`config.mk`:
```
export PLATFORM = ihp-sg13g2
export DESIGN_NAME = fetch_seq_ctrl
export DESIGN_NICKNAME = d
export VERILOG_FILES = /design/src/rtl/fetch_seq_ctrl.sv
export SDC_FILE = /design/constraint.sdc
export NUM_CORES = 1
export LEC_CHECK = 0
export ABC_CLOCK_PERIOD_IN_PS = 1350
export BUFFER_PORTS_ARGS = -buffer_cell sg13g2_buf_2
export CAP_MARGIN = 40
export CORE_UTILIZATION = 45
export CTS_CLUSTER_DIAMETER = 100
export CTS_CLUSTER_SIZE = 6
export DETAILED_ROUTE_END_ITERATION = 10
export GPL_TIMING_DRIVEN = 0
export PLACE_DENSITY = 0.94
export SETUP_SLACK_MARGIN = 0.02
export SLEW_MARGIN = 30
export SYNTH_ARGS = -nofsm -noshare
export SYNTH_HDL_FRONTEND = slang
export SYNTH_SLANG_ARGS = --single-unit
```
`constraint.sdc`:
```
create_clock -name clk -period 1.35 [get_ports clk]
set_input_delay 0.0675 -clock clk [delete_from_list [all_inputs] [get_ports clk]]
set_output_delay 0.0675 -clock clk [all_outputs]
set_load 0.01 [all_outputs]
```
`src/rtl/fetch_seq_ctrl.sv`:
```
// fetch_seq_ctrl: PC advance/stall/redirect sequencer with outstanding I-cache tracking; FETCH_PERF_CNT_EN adds perf counters
module fetch_seq_ctrl #(
  parameter int OUTSTANDING_MAX = 2,
  parameter int CNT_W = 2
) (
  input  logic        clk,
  input  logic        rst,
  input  logic        flush_i,
  input  logic [31:0] flush_pc_i,
  input  logic [1:0]  bp_taken_i,
  input  logic [31:0] bp_target_i,
  input  logic        pause_i,
  input  logic        ibuf_full_i,
  input  logic [31:0] pc_i,
  output logic        icache_req_o,
  output logic [31:0] icache_addr_o,
  input  logic        icache_req_ready_i,
  input  logic        icache_resp_valid_i,
  output logic        resp_valid_o,
  output logic        pc_flush_o,
  output logic [31:0] pc_new_pc_o,
  output logic        pc_stall_o,
  output logic [31:0] perf_stall_cnt_o,
  output logic [31:0] perf_drop_cnt_o
);
  typedef enum logic [1:0] {BOOT, RUN, HOLD, FIRE} state_t;
  localparam logic [CNT_W-1:0] OC_MAX = CNT_W'(OUTSTANDING_MAX);
  state_t state, state_n;
  logic [CNT_W-1:0] oc, oc_n, drop, drop_n, drop_sat;
  logic [CNT_W:0] drop_sum;
  logic [31:0] pend_pc, pend_pc_n, tgt;
  logic req_hold, pend_is_flush, pend_is_flush_n;
  logic redir, can_issue, accept, resp_ok;
  assign redir = flush_i | (|bp_taken_i);
  assign tgt = flush_i ? flush_pc_i : bp_target_i;
  assign can_issue = (state == RUN) & !pause_i & !ibuf_full_i & (oc < OC_MAX) & !redir;
  assign icache_req_o = req_hold | can_issue;
  assign icache_addr_o = pc_i;
  assign accept = icache_req_o & icache_req_ready_i;
  // responses with nothing outstanding are ignored entirely
  assign resp_ok = icache_resp_valid_i & (oc != '0);
  assign pc_stall_o = !accept | pc_flush_o;
  assign resp_valid_o = resp_ok & (drop == '0) & !pc_flush_o;
  assign drop_sum = {1'b0, drop} + {1'b0, oc} - (CNT_W+1)'(resp_ok);
  assign drop_sat = drop_sum[CNT_W] ? '1 : drop_sum[CNT_W-1:0];
  always_comb begin
    state_n = state;
    pend_pc_n = pend_pc;
    pend_is_flush_n = pend_is_flush;
    pc_flush_o = 1'b0;
    pc_new_pc_o = '0;
    oc_n = oc + CNT_W'(accept) - CNT_W'(resp_ok);
    drop_n = drop - CNT_W'(resp_ok & (drop != '0));
    case (state)
      BOOT: state_n = RUN;
      RUN: begin
        if (redir && !req_hold) begin
          pc_flush_o = 1'b1;
          pc_new_pc_o = tgt;
          drop_n = drop_sat;
        end else if (redir) begin
          pend_pc_n = tgt;
          pend_is_flush_n = flush_i;
          state_n = accept ? FIRE : HOLD;
        end
      end
      HOLD: begin
        pend_pc_n = (flush_i || (redir && !pend_is_flush)) ? tgt : pend_pc;
        pend_is_flush_n = pend_is_flush | flush_i;
        state_n = accept ? FIRE : HOLD;
      end
      FIRE: begin
        pc_flush_o = 1'b1;
        pc_new_pc_o = flush_i ? flush_pc_i : pend_pc;
        drop_n = drop_sat;
        state_n = RUN;
      end
    endcase
  end
  always_ff @(posedge clk or negedge rst) begin
    if (!rst) begin
      state <= BOOT;
      oc <= '0;
      drop <= '0;
      req_hold <= 1'b0;
      pend_pc <= '0;
      pend_is_flush <= 1'b0;
    end else begin
      state <= state_n;
      oc <= oc_n;
      drop <= drop_n;
      req_hold <= icache_req_o & !icache_req_ready_i;
      pend_pc <= pend_pc_n;
      pend_is_flush <= pend_is_flush_n;
    end
  end
`ifdef FETCH_PERF_CNT_EN
  logic [31:0] stall_cnt, drop_cnt;
  always_ff @(posedge clk or negedge rst) begin
    if (!rst) begin
      stall_cnt <= '0;
      drop_cnt <= '0;
    end else begin
      stall_cnt <= stall_cnt + 32'((state == RUN) & pc_stall_o & !pc_flush_o);
      drop_cnt <= drop_cnt + 32'(resp_ok & !resp_valid_o);
    end
  end
  assign perf_stall_cnt_o = stall_cnt;
  assign perf_drop_cnt_o = drop_cnt;
`else
  assign perf_stall_cnt_o = '0;
  assign perf_drop_cnt_o = '0;
`endif
endmodule
```
Word-level counts from Yosys, hierarchy flattened
Cells that the tools add are included.

storage, ports and cells
  register bits = 40
  bits of input ports = 105
  output and inout bits = 132
  word-level logic and storage cells = 73

cells by class
  $add $sub $neg = 5
  $lt $le $gt $ge = 1
  equality and inequality tests = 6
  multiplexer cells = 20
  bitwise gates (word level) = 14
  reductions and logical operators = 21

operators with widths
  kind                                                                   count
  32-bit 2-to-1 mux                                                      6
  32-bit case mux with 2 select lines                                    2
  1-bit bitwise AND                                                      10
  1-bit zero test                                                        8
  2-bit 2-to-1 mux                                                       4
  2-bit inequality test, second input constant                           3
  2-bit case mux with 3 select lines                                     1
  2-bit nonzero test                                                     3
  2-bit equality test, second input constant                             2
  2-bit zero test                                                        2
  1-bit 2-to-1 mux                                                       4
  1-bit OR                                                               4
  1-bit case mux with 2 select lines                                     2
  2-bit case mux with 2 select lines                                     1
  4-bit AND reduction                                                    1
  2-bit OR reduction                                                     2
  2-bit by 1-bit subtractor with 2-bit output                            2
  2-bit by 2-bit adder with 3-bit output                                 1
  3-bit AND reduction                                                    1
  3-bit by 1-bit subtractor with 3-bit output                            1
  2-bit by 1-bit adder with 2-bit output                                 1
  2-bit by 1-bit equality test with 1-bit output, second input constant  1
  1-bit logical AND                                                      2
  2-bit less-than comparator, second input constant                      1
  2 further kinds                                                        2

Depth between registers and ports, before layout
Gate-level depths: netlist of the first run.

  word-level depth = 11
  gate-level depth with buffers = 8
  mapped depth without buffers = 5

Worst setup path before layout of the first run
Ideal clock, no wire load.

  path kind = register to register
  start point = register state[1]
  end point = register oc[0]
  setup time = 125 ps
  arrival = 846 ps
  data required time = 1,225 ps
  path slack = 379 ps
  stages on the path, launching flop included = 6
  buffers on the path = 0
  period minus slack after synthesis = 971 ps
  cell sequence = dfrbpq_1 -> nand2b_1 -> nor4_1 -> a21o_1 -> nand2_1 -> xor2_1

on the way
  cells in the longest elaborated chain, start to end = 9

RTL lines
  element                                         line  source
  from (decl)                                     28    state_t state, state_n;
  from (signal assigned)                          89    state <= state_n;
  2-bit by 1-bit equality test with 1-bit output  36    assign can_issue = (state == RUN) & !pause_i & !ibuf_full_i & (oc < OC_MAX) & !redir;
  1-bit bitwise AND (4 in a row)                  36
  1-bit OR                                        37    assign icache_req_o = req_hold | can_issue;
  net icache_req_o                                15    output logic icache_req_o,
  1-bit bitwise AND                               39    assign accept = icache_req_o & icache_req_ready_i;
  2-bit by 1-bit adder with 2-bit output          52    oc_n = oc + CNT_W'(accept) - CNT_W'(resp_ok);
  2-bit by 1-bit subtractor with 2-bit output     52
  net oc_n[0]                                     29    logic [CNT_W-1:0] oc, oc_n, drop, drop_n, drop_sat;
  to (signal assigned)                            90    oc <= oc_n;
  to (decl)                                       29

The timed path passes the listed nets, and every way through them passes these cells.
A chain may end at the register's enable or synchronous reset.

Worst setup path after layout of the first run
  start point = register state[1]
  end point = output pc_new_pc_o[20]

on the way
  cells in the longest elaborated chain, start to end = 2
  elaborated cells between the ends (all ways) = 3
  classes of those cells = eq/ne (2); mux (1)

RTL lines
  element                                                                                line  source
  2-bit equality test or 2-bit by 1-bit equality test with 1-bit output (tied branches)  54    case (state)
  32-bit case mux with 2 select lines *                                                  54
  to (decl)                                                                              21    output logic [31:0] pc_new_pc_o,

Mark *: on every way between the ends. The rest lies on a longest branch, timed or not.

==> run summary, run 1 <==
Clock transition at path regs -> 0.04 ns
Hold crit path type -> in2reg
Top-Level Pins -> 237
Netlist Area Pre-Place -> 0.00578 sq mm
Ys Warns -> 1
Sequential area share after synthesis -> 33.9%
Dpl hpwl -> 15.5 mm
TritonCTS Buffers -> 9
GRT overflow -> 0
Well Taps -> 0
Final setup viols -> 0
DR WL Metal3 -> 7.65 mm
Top-count cell post-synth -> buf_1
Max-fanout violation count -> 0
First-pass GRT wire length -> 26.7 mm
Overall Global Routing Usage -> 10.8%
H-tree levels -> 3
Routed wl Metal4 -> 962 um
Max VDD drop -> 12100 uV
RSZ-0062 raised after global routing -> true
Hold Path Depth -> 3
Largest cells by area after synthesis -> dfrbpq_1, buf_1, o21ai_1
WS Path Type -> reg2out
Initial core utilization -> 46.7%
Fillers -> 660
Utilization after layout -> 67.4%
Vias post-DR -> 3771
TritonRoute pass-1 iters -> 5
DR DRC count -> 0
Cell count after synthesis -> 450
Vias/cell -> 5.31
Fin crit share -> 96.9%
Area leader, netlist -> dfrbpq_1
Worst-skew pair later-pin latency -> 0.23 ns
CTS tree -> built
Routed WL per cell -> 25.7 um
Initial drt markers -> 228
FP Rows -> 29
Vias in the first global route -> 3772
Slew Limit Headroom -> 89.7%
Die Y -> 148 um
Final Hold Viols -> 0
Area grow syn2layout -> 44.4%
Worst clock skew -> 0.00499 ns
DRT antenna net count -> 0
Mean post-synth cell area -> 12.8 sq um
Status -> finished, final reports clean
Crit path arrival time -> 1.24 ns
Fin crit period -> 1.31 ns
Most common library cells after synthesis -> buf_1, o21ai_1, a21oi_1, dfrbpq_1, nand2_1
Max-slew violations -> 0
Placer Congestion -> 0.596
Final WL -> 18.2 mm
Clock sink count -> 40
Root Driver -> buf_4
Worst Tran Pin Value -> 0.258 ns
Yosys reg bits -> 40
Pin count of the biggest net entering global routing -> 9
Power per Cell Area -> 430 mW/mm^2
CORE AREA -> 0.0124 sq mm
Die extent in x -> 148 um
Full die area -> 0.0220 sq mm
Cells on worst reg2reg path -> 9
Kind of end point of the critical path -> output pin
CP Data Required Time -> 1.28 ns
MaxCap Viol Count -> 0
FMAX -> 765 MHz
CTS Buffer Depth -> 2
Worst-path fanout max -> 8
Leakage -> 309 nW
Synth cell types -> 29
Post-synth top flop -> dfrbpq_1
Fin nets -> 817
Crit path launch type -> flip-flop
PnR Total Power -> 3.58 mW
Fin Setup TNS -> 0 ns
Area share of the largest cell type after synthesis -> 33.9%
Diode count -> 0
Metal2 wire length -> 9.63 mm
Share of cells above drive strength 1 -> 31.7%
Initial antenna violation count -> 0
Port buffer count -> 139
## per-stage QoR
step	setup slack, ns	std cells	hold slack, ns	cell area [sq um]
floorplan	0.379	513	0.120	6230
global placement	0.119	652	0.205	7490
detailed placement	-0.309	685	0.204	7730
CTS	0.0135	702	0.0523	8100
global route	-0.0285	710	0.0489	8340
finish	0.0422	710	0.0632	8340
## what timing repair did
item | in CTS | in global routing
pin swaps | 3 | 20
hold buffers | 1 | 0
setup buffers | 7 | 9
endpoints found under the setup margin | 59 | 52
gates resized for setup | 32 | 20
endpoints found under the hold margin | 1 | 0
## metal layers
metal	GRT usage, %	share of wire, %	vias up
Metal5	0	0	-
Metal4	0.546	5.3	0
Metal3	16.1	42	182
Metal2	27.8	53	1666
Metal1	-	-	1923
## placed cells by master, fill, tap and decap left out, types with 3 or more instances in the layout
cell type and n:
and2_1 34, a21oi_1 41, tielo 64, nor2_1 7, buf_8 18, nor3_2 5, a22oi_1 32, o21ai_1 71
buf_1 138, buf_16 6, nand2_1 36, inv_1 8, buf_4 12, dfrbpq_1 37, buf_2 147, nand2_2 30
dfrbpq_2 3, nor2b_1 3
## critical path, stage by stage (launching register included)
cell and delay, ns:
dfrbpq_2 0.21, nand2b_2 0.14, nor3_2 0.10, buf_8 0.11, buf_8 0.07, buf_16 0.07, a22oi_1 0.06, o21ai_1 0.13
buf_2 0.12
## state kept, by name, indices dropped and copies added (netlist names)
name,count
pend_pc,32
state,2
oc,2
pend_is_flush,1
req_hold,1
drop,2
## cell families (layout without fill, tap and decap cells)
kind of cell / count (synthesis) / after routing / share of synthesized area (%)
AOI/OAI and AO/OA: 148 / 148 / 24.6
xor gates and xnor gates: 1 / 1 / 0.251
buffers and inverters: 133 / 330 / 20.9
DFF: 40 / 40 / 33.9
other: 1 / 64 / 0.126
and+or+nand+nor: 127 / 127 / 20.3
## cell type report
type | instances | area (sq um) | share of cell area, %
multi-input cells | 276 | 2640 | 31.7
flip-flops and latches | 40 | 1970 | 23.6
repair buffers | 189 | 1890 | 22.7
plain buffers | 124 | 1200 | 14.4
tie cells | 64 | 464 | 5.57
clock buffers | 9 | 131 | 1.57
inverters | 8 | 43.5 | 0.522
## path summary, 6_finish.rpt
path | to | startpoint | slack (ns)
worst min register to register | pend_pc[2]$_DFFE_PN0P_ | pend_pc[2]$_DFFE_PN0P_ | 0.29
worst min-delay path | pend_pc[24]$_DFFE_PN0P_ | bp_target_i[24] | 0.06
worst max register to register | pend_pc[23]$_DFFE_PN0P_ | state[1]$_DFFE_PN0P_ | 0.10
min in group asynchronous | pend_pc[31]$_DFFE_PN0P_ | rst | 0.18
max in group asynchronous | pend_pc[10]$_DFFE_PN0P_ | rst | 0.78
worst max-delay path | pc_new_pc_o[20] | state[1]$_DFFE_PN0P_ | 0.04
## power breakdown
| part | internal, mW | switching (mW) |
|---|---|---|
| registers | 2.01 | 0.142 |
| logic | 0.448 | 0.463 |
| clock network | 0.244 | 0.272 |
(Power assumes the default switching activity.)
==> run 2: changes to the inputs <==
- CORE_UTILIZATION: 45 -> 46
- CTS_BUF_LIST: unset -> sg13g2_buf_2 sg13g2_buf_4 sg13g2_buf_8
- PLACE_DENSITY: 0.94 -> 0.95
==> run 2 against run 1 <==
Total power shrank 0.66%. Largest power group unchanged. Clock power down 2%. Non-clock buffer count is the same. Sequential share of layout area increased by 0.13 points. Clock skew is essentially flat. Highest routed layer is now Metal5. Via count rose by 0.77%. Final area down 0.57%. Register-to-register slack got worse by 0.02 ns. Worst setup slack got worse by 0.023 ns. Core utilization rose by 0.49 points. Flip-flop and latch count is the same.
==> run summary, run 2 (synthesis results as in run 1) <==
Status -> finished, final reports clean
PnR Total Power -> 3.56 mW
DR WL Metal3 -> 7.85 mm
Placer Congestion -> 0.587
Kind of end point of the critical path -> output pin
FP Rows -> 29
Initial core utilization -> 47.3%
Clock sink count -> 40
Hold crit path type -> in2reg
Share of cells above drive strength 1 -> 31.4%
Fin crit period -> 1.33 ns
Vias post-DR -> 3800
Die extent in x -> 147 um
Max-fanout violation count -> 0
MaxCap Viol Count -> 0
Metal2 wire length -> 9.84 mm
Initial drt markers -> 340
CORE AREA -> 0.0122 sq mm
Fillers -> 606
DR DRC count -> 0
Max-slew violations -> 0
Root Driver -> buf_4
Die Y -> 147 um
Final setup viols -> 0
Power per Cell Area -> 429 mW/mm^2
Worst-path fanout max -> 6
Routed WL per cell -> 26.0 um
Crit path arrival time -> 1.26 ns
Pin count of the biggest net entering global routing -> 9
Routed wl Metal4 -> 720 um
Leakage -> 309 nW
H-tree levels -> 3
Worst Tran Pin Value -> 0.301 ns
Fin crit share -> 98.6%
Most common cell after layout, fill and taps aside -> buf_2
Area grow syn2layout -> 43.5%
CTS Buffer Depth -> 2
Full die area -> 0.0216 sq mm
TritonCTS Buffers -> 9
CP Data Required Time -> 1.28 ns
RSZ-0062 raised after global routing -> true
Worst clock skew -> 0.00496 ns
Top-Level Pins -> 237
Well Taps -> 0
Crit path launch type -> flip-flop
Most frequent cells in the layout -> buf_2, buf_1, o21ai_1
Overall Global Routing Usage -> 11.1%
Initial antenna violation count -> 0
Diode count -> 0
Number of flip-flops in the largest register -> 32
CTS tree -> built
Worst-skew pair later-pin latency -> 0.22 ns
Final WL -> 18.4 mm
GRT overflow -> 0
Dpl hpwl -> 15.5 mm
Fin nets -> 817
Biggest register -> pend_pc
DRT antenna net count -> 0
Final Hold Viols -> 0
Vias/cell -> 5.35
Post-route worst hold slack -> 0.0708 ns
Worst slack, placed -> -0.228 ns
WS Path Type -> reg2out
Slew Limit Headroom -> 88.0%
FMAX -> 751 MHz
Port buffer count -> 139
Clock transition at path regs -> 0.04 ns
Max VDD drop -> 9020 uV
First-pass GRT wire length -> 26.9 mm
Vias in the first global route -> 3674
Fin worst setup slack -> 0.0191 ns
TritonRoute pass-1 iters -> 5
run 2: changes by cell type in the layout (fill, tap and decap cells not counted):
cell / delta
buf_4: +4
buf_8: -4
and2_1: -1
and2_2: +1
buf_1: +1
buf_2: -1
nand2_1: +1
nand2_2: -1
nor3_1: +1
nor3_2: -1
run 2: power breakdown:
group | total, mW | internal (mW) | switching, mW
registers | 2.16 | 2.01 | 0.142
logic | 0.898 | 0.439 | 0.459
clock network | 0.504 | 0.244 | 0.260
run 2: per-layer routing:
layer | share of wire (%) | track usage [%]
Metal2 | 53 | 29.3
Metal3 | 43 | 16.5
Metal4 | 3.9 | 0.0641
Metal5 | 0.15 | 0
run 2: path summary, 6_finish.rpt:
kind | from | endpoint | slack, ns | depth (start not counted)
worst max-delay path | state[1]$_DFFE_PN0P_ | pc_new_pc_o[26] | 0.02 | 8
min in group asynchronous | rst | pend_pc[8]$_DFFE_PN0P_ | 0.18 | 2
worst min register to register | pend_pc[1]$_DFFE_PN0P_ | pend_pc[1]$_DFFE_PN0P_ | 0.29 | 2
worst max register to register | state[1]$_DFFE_PN0P_ | pend_pc[17]$_DFFE_PN0P_ | 0.08 | 9
worst min-delay path | bp_target_i[7] | pend_pc[7]$_DFFE_PN0P_ | 0.07 | 3
max in group asynchronous | rst | pend_pc[20]$_DFFE_PN0P_ | 0.59 | 4
run 2: final cells by class:
class / instances / area (sq um) / area share (%)
multi-input combinational: 276 / 2630 / 31.8
sequential: 40 / 1970 / 23.7
timing repair buffer: 190 / 1870 / 22.6
buffer: 123 / 1180 / 14.2
tie: 64 / 464 / 5.60
clock buffer: 9 / 131 / 1.58
inverter: 8 / 43.5 / 0.525
run 2: what timing repair did:
item                       4_1_cts  5_1_grt
hold endpoints to repair         1        0
gates resized for setup         34       17
setup endpoints to repair       56       54
setup buffers                    7       10
hold buffers                     1        0
pin swaps                        3       23
run 2: through the flow:
stage	util, %	area (sq um)	setup TNS [ns]	instances
final	67.9	8290	0	710
after global routing	67.9	8290	-1.14	710
after CTS	66.5	8120	0	702
after detailed placement	63.3	7730	-6.73	685
after global placement	61.4	7490	0	652
after floorplan	-	6230	0	513
run 2: critical path: stages, from the launching register on:
cell and delay [ns]:
dfrbpq_2 0.21, nand2b_2 0.12, nor3_2 0.12, buf_8 0.12, buf_16 0.07, buf_1 0.08, a22oi_1 0.08, o21ai_1 0.12
buf_2 0.11
==> run 3: changes to the inputs <==
- CAP_MARGIN: 40 -> 10
- RECOVER_POWER: unset -> 100
==> run 3 against run 2 <==
Final cell count did not move. Critical path depth unchanged. Combinational power is 1% lower. Count of clock-buffer cells in the layout unchanged. Non-clock buffer count unchanged. Hold slack worse by 0.0034 ns. Largest power group unchanged.
==> run summary, run 3 (synthesis results as in run 1) <==
Status -> finished, final reports clean
Area grow syn2layout -> 42.4%
Post-Place Cells -> 685
Post-Layout Inst Area -> 0.00822 sq mm
Worst-skew pair later-pin latency -> 0.22 ns
Crit path launch type -> flip-flop
DR DRC count -> 0
Hold crit path type -> in2reg
Dominant delay contributor by cell family on the critical path -> buffers and inverters
CORE AREA -> 0.0122 sq mm
Overall Global Routing Usage -> 11.1%
Power per Cell Area -> 432 mW/mm^2
Full die area -> 0.0216 sq mm
CTS Buffer Depth -> 2
Vias post-DR -> 3771
WS Path Type -> reg2out
DRT antenna net count -> 0
CP peak stage delay -> 0.22 ns
Most frequent cells in the layout -> buf_1, buf_2, o21ai_1
CP Data Required Time -> 1.28 ns
Initial drt markers -> 351
TritonCTS Buffers -> 9
Worst-path fanout max -> 6
Final setup viols -> 0
Die Y -> 147 um
Fin crit share -> 99.2%
Root Driver -> buf_4
Kind of end point of the critical path -> output pin
Clock transition at path regs -> 0.04 ns
Post-DP Area -> 0.00773 sq mm
Die extent in x -> 147 um
Diode count -> 0
Worst clock skew -> 0.00438 ns
Clock sink count -> 40
Initial core utilization -> 47.3%
Layout Cells excl Fill -> 710
Final Hold Viols -> 0
Dpl hpwl -> 15.5 mm
Metal2 wire length -> 9.58 mm
Placer Congestion -> 0.587
Routed WL per cell -> 25.8 um
Max-fanout violation count -> 0
Worst Tran Pin Value -> 0.305 ns
Fin crit period -> 1.34 ns
Post-route worst hold slack -> 0.0674 ns
Max VDD drop -> 9110 uV
Slowest CP cell -> dfrbpq_2
Initial antenna violation count -> 0
FP Rows -> 29
Well Taps -> 0
First-pass GRT wire length -> 26.9 mm
GRT overflow -> 0
Fillers -> 628
Multi-input gate area -> 0.00263 sq mm
Critical path, cell by cell -> nand2b_2, nor3_2, buf_8, buf_16, buf_1, a22oi_1, o21ai_1, buf_2
CTS tree -> built
FMAX -> 747 MHz
Sequential cell area -> 0.00197 sq mm
DR WL Metal3 -> 7.90 mm
Max-slew violations -> 0
Crit path arrival time -> 1.27 ns
Final WL -> 18.3 mm
RSZ-0062 raised after global routing -> true
Top-Level Pins -> 237
H-tree levels -> 3
Pin count of the biggest net entering global routing -> 9
Fin nets -> 817
TritonRoute pass-1 iters -> 5
Vias/cell -> 5.31
Slew Limit Headroom -> 87.9%
Number of flip-flops in the largest register -> 32
Routed wl Metal4 -> 813 um
Most common cell after layout, fill and taps aside -> buf_1
Vias in the first global route -> 3674
MaxCap Viol Count -> 0
Leakage -> 307 nW
CP bufs+invs -> 4
Port buffer count -> 139
Share of cells above drive strength 1 -> 26.8%
Biggest register -> pend_pc
Top sig layer -> Metal5
==> run 3: cell count changes in the layout (fill, tap and decap cells not counted) <==
cell,delta
buf_1,+32
buf_2,-32
nor3_1,+1
nor3_2,-1
==> run 3: area by class of cell <==
type                            count  area share [%]
Clock buffer                        9            1.59
Buffer                            123            14.3
Timing Repair Buffer              190            22.1
Multi-Input combinational cell    276            31.9
Tie cell                           64            5.65
Sequential cell                    40            23.9
Inverter                            8           0.529
==> run 3: worst reg2reg max path, stage delays in order, from the launching register on <==
cell,delay (ns)
dfrbpq_2,0.22
nand2b_2,0.13
buf_1,0.09
nor3_1,0.15
a21oi_2,0.07
buf_8,0.10
buf_4,0.12
buf_8,0.09
buf_2,0.12
o21ai_1,0.11
==> run 3: final timing paths <==
path | start | endpoint | slack [ns] | depth (start not counted)
setup / recovery | state[1]$_DFFE_PN0P_ | pc_new_pc_o[26] | 0.01 | 8
hold / removal | bp_target_i[15] | pend_pc[15]$_DFFE_PN0P_ | 0.07 | 3
min in group asynchronous | rst | pend_pc[8]$_DFFE_PN0P_ | 0.18 | 2
max in group asynchronous | rst | pend_pc[20]$_DFFE_PN0P_ | 0.59 | 4
hold reg to reg | pend_pc[21]$_DFFE_PN0P_ | pend_pc[21]$_DFFE_PN0P_ | 0.29 | 2
setup reg to reg | state[1]$_DFFE_PN0P_ | pend_pc[17]$_DFFE_PN0P_ | 0.02 | 9
==> run 3: stage by stage <==
step	util (%)	setup WS, ns	power, mW	TNS (ns)
final	67.4	0.0108	3.55	0
after global routing	67.4	-0.0940	3.71	-1.78
after CTS	66.5	0.00626	3.52	0
after detailed placement	63.3	-0.228	2.97	-6.73
after global placement	61.4	0.167	2.90	0
after floorplan	-	0.379	2.62	0
==> run 3: what timing repair did <==
item | in CTS | in global routing
pin swaps | 3 | 23
endpoints found under the hold margin | 1 | 0
setup buffers | 7 | 10
setup endpoints to repair | 56 | 54
hold buffers | 1 | 0
gates resized for setup | 34 | 17
==> run 3: layer usage <==
layer	global-route usage [%]	vias to the layer above
Metal1	-	1924
Metal2	29.3	1695
Metal3	16.5	150
Metal4	0.0641	2
Metal5	0	-
==> run 3: power by group <==
| part | total, mW | switching [mW] | internal [mW] |
|---|---|---|---|
| clock network | 0.508 | 0.263 | 0.244 |
| registers | 2.16 | 0.142 | 2.01 |
| logic | 0.886 | 0.456 | 0.430 |
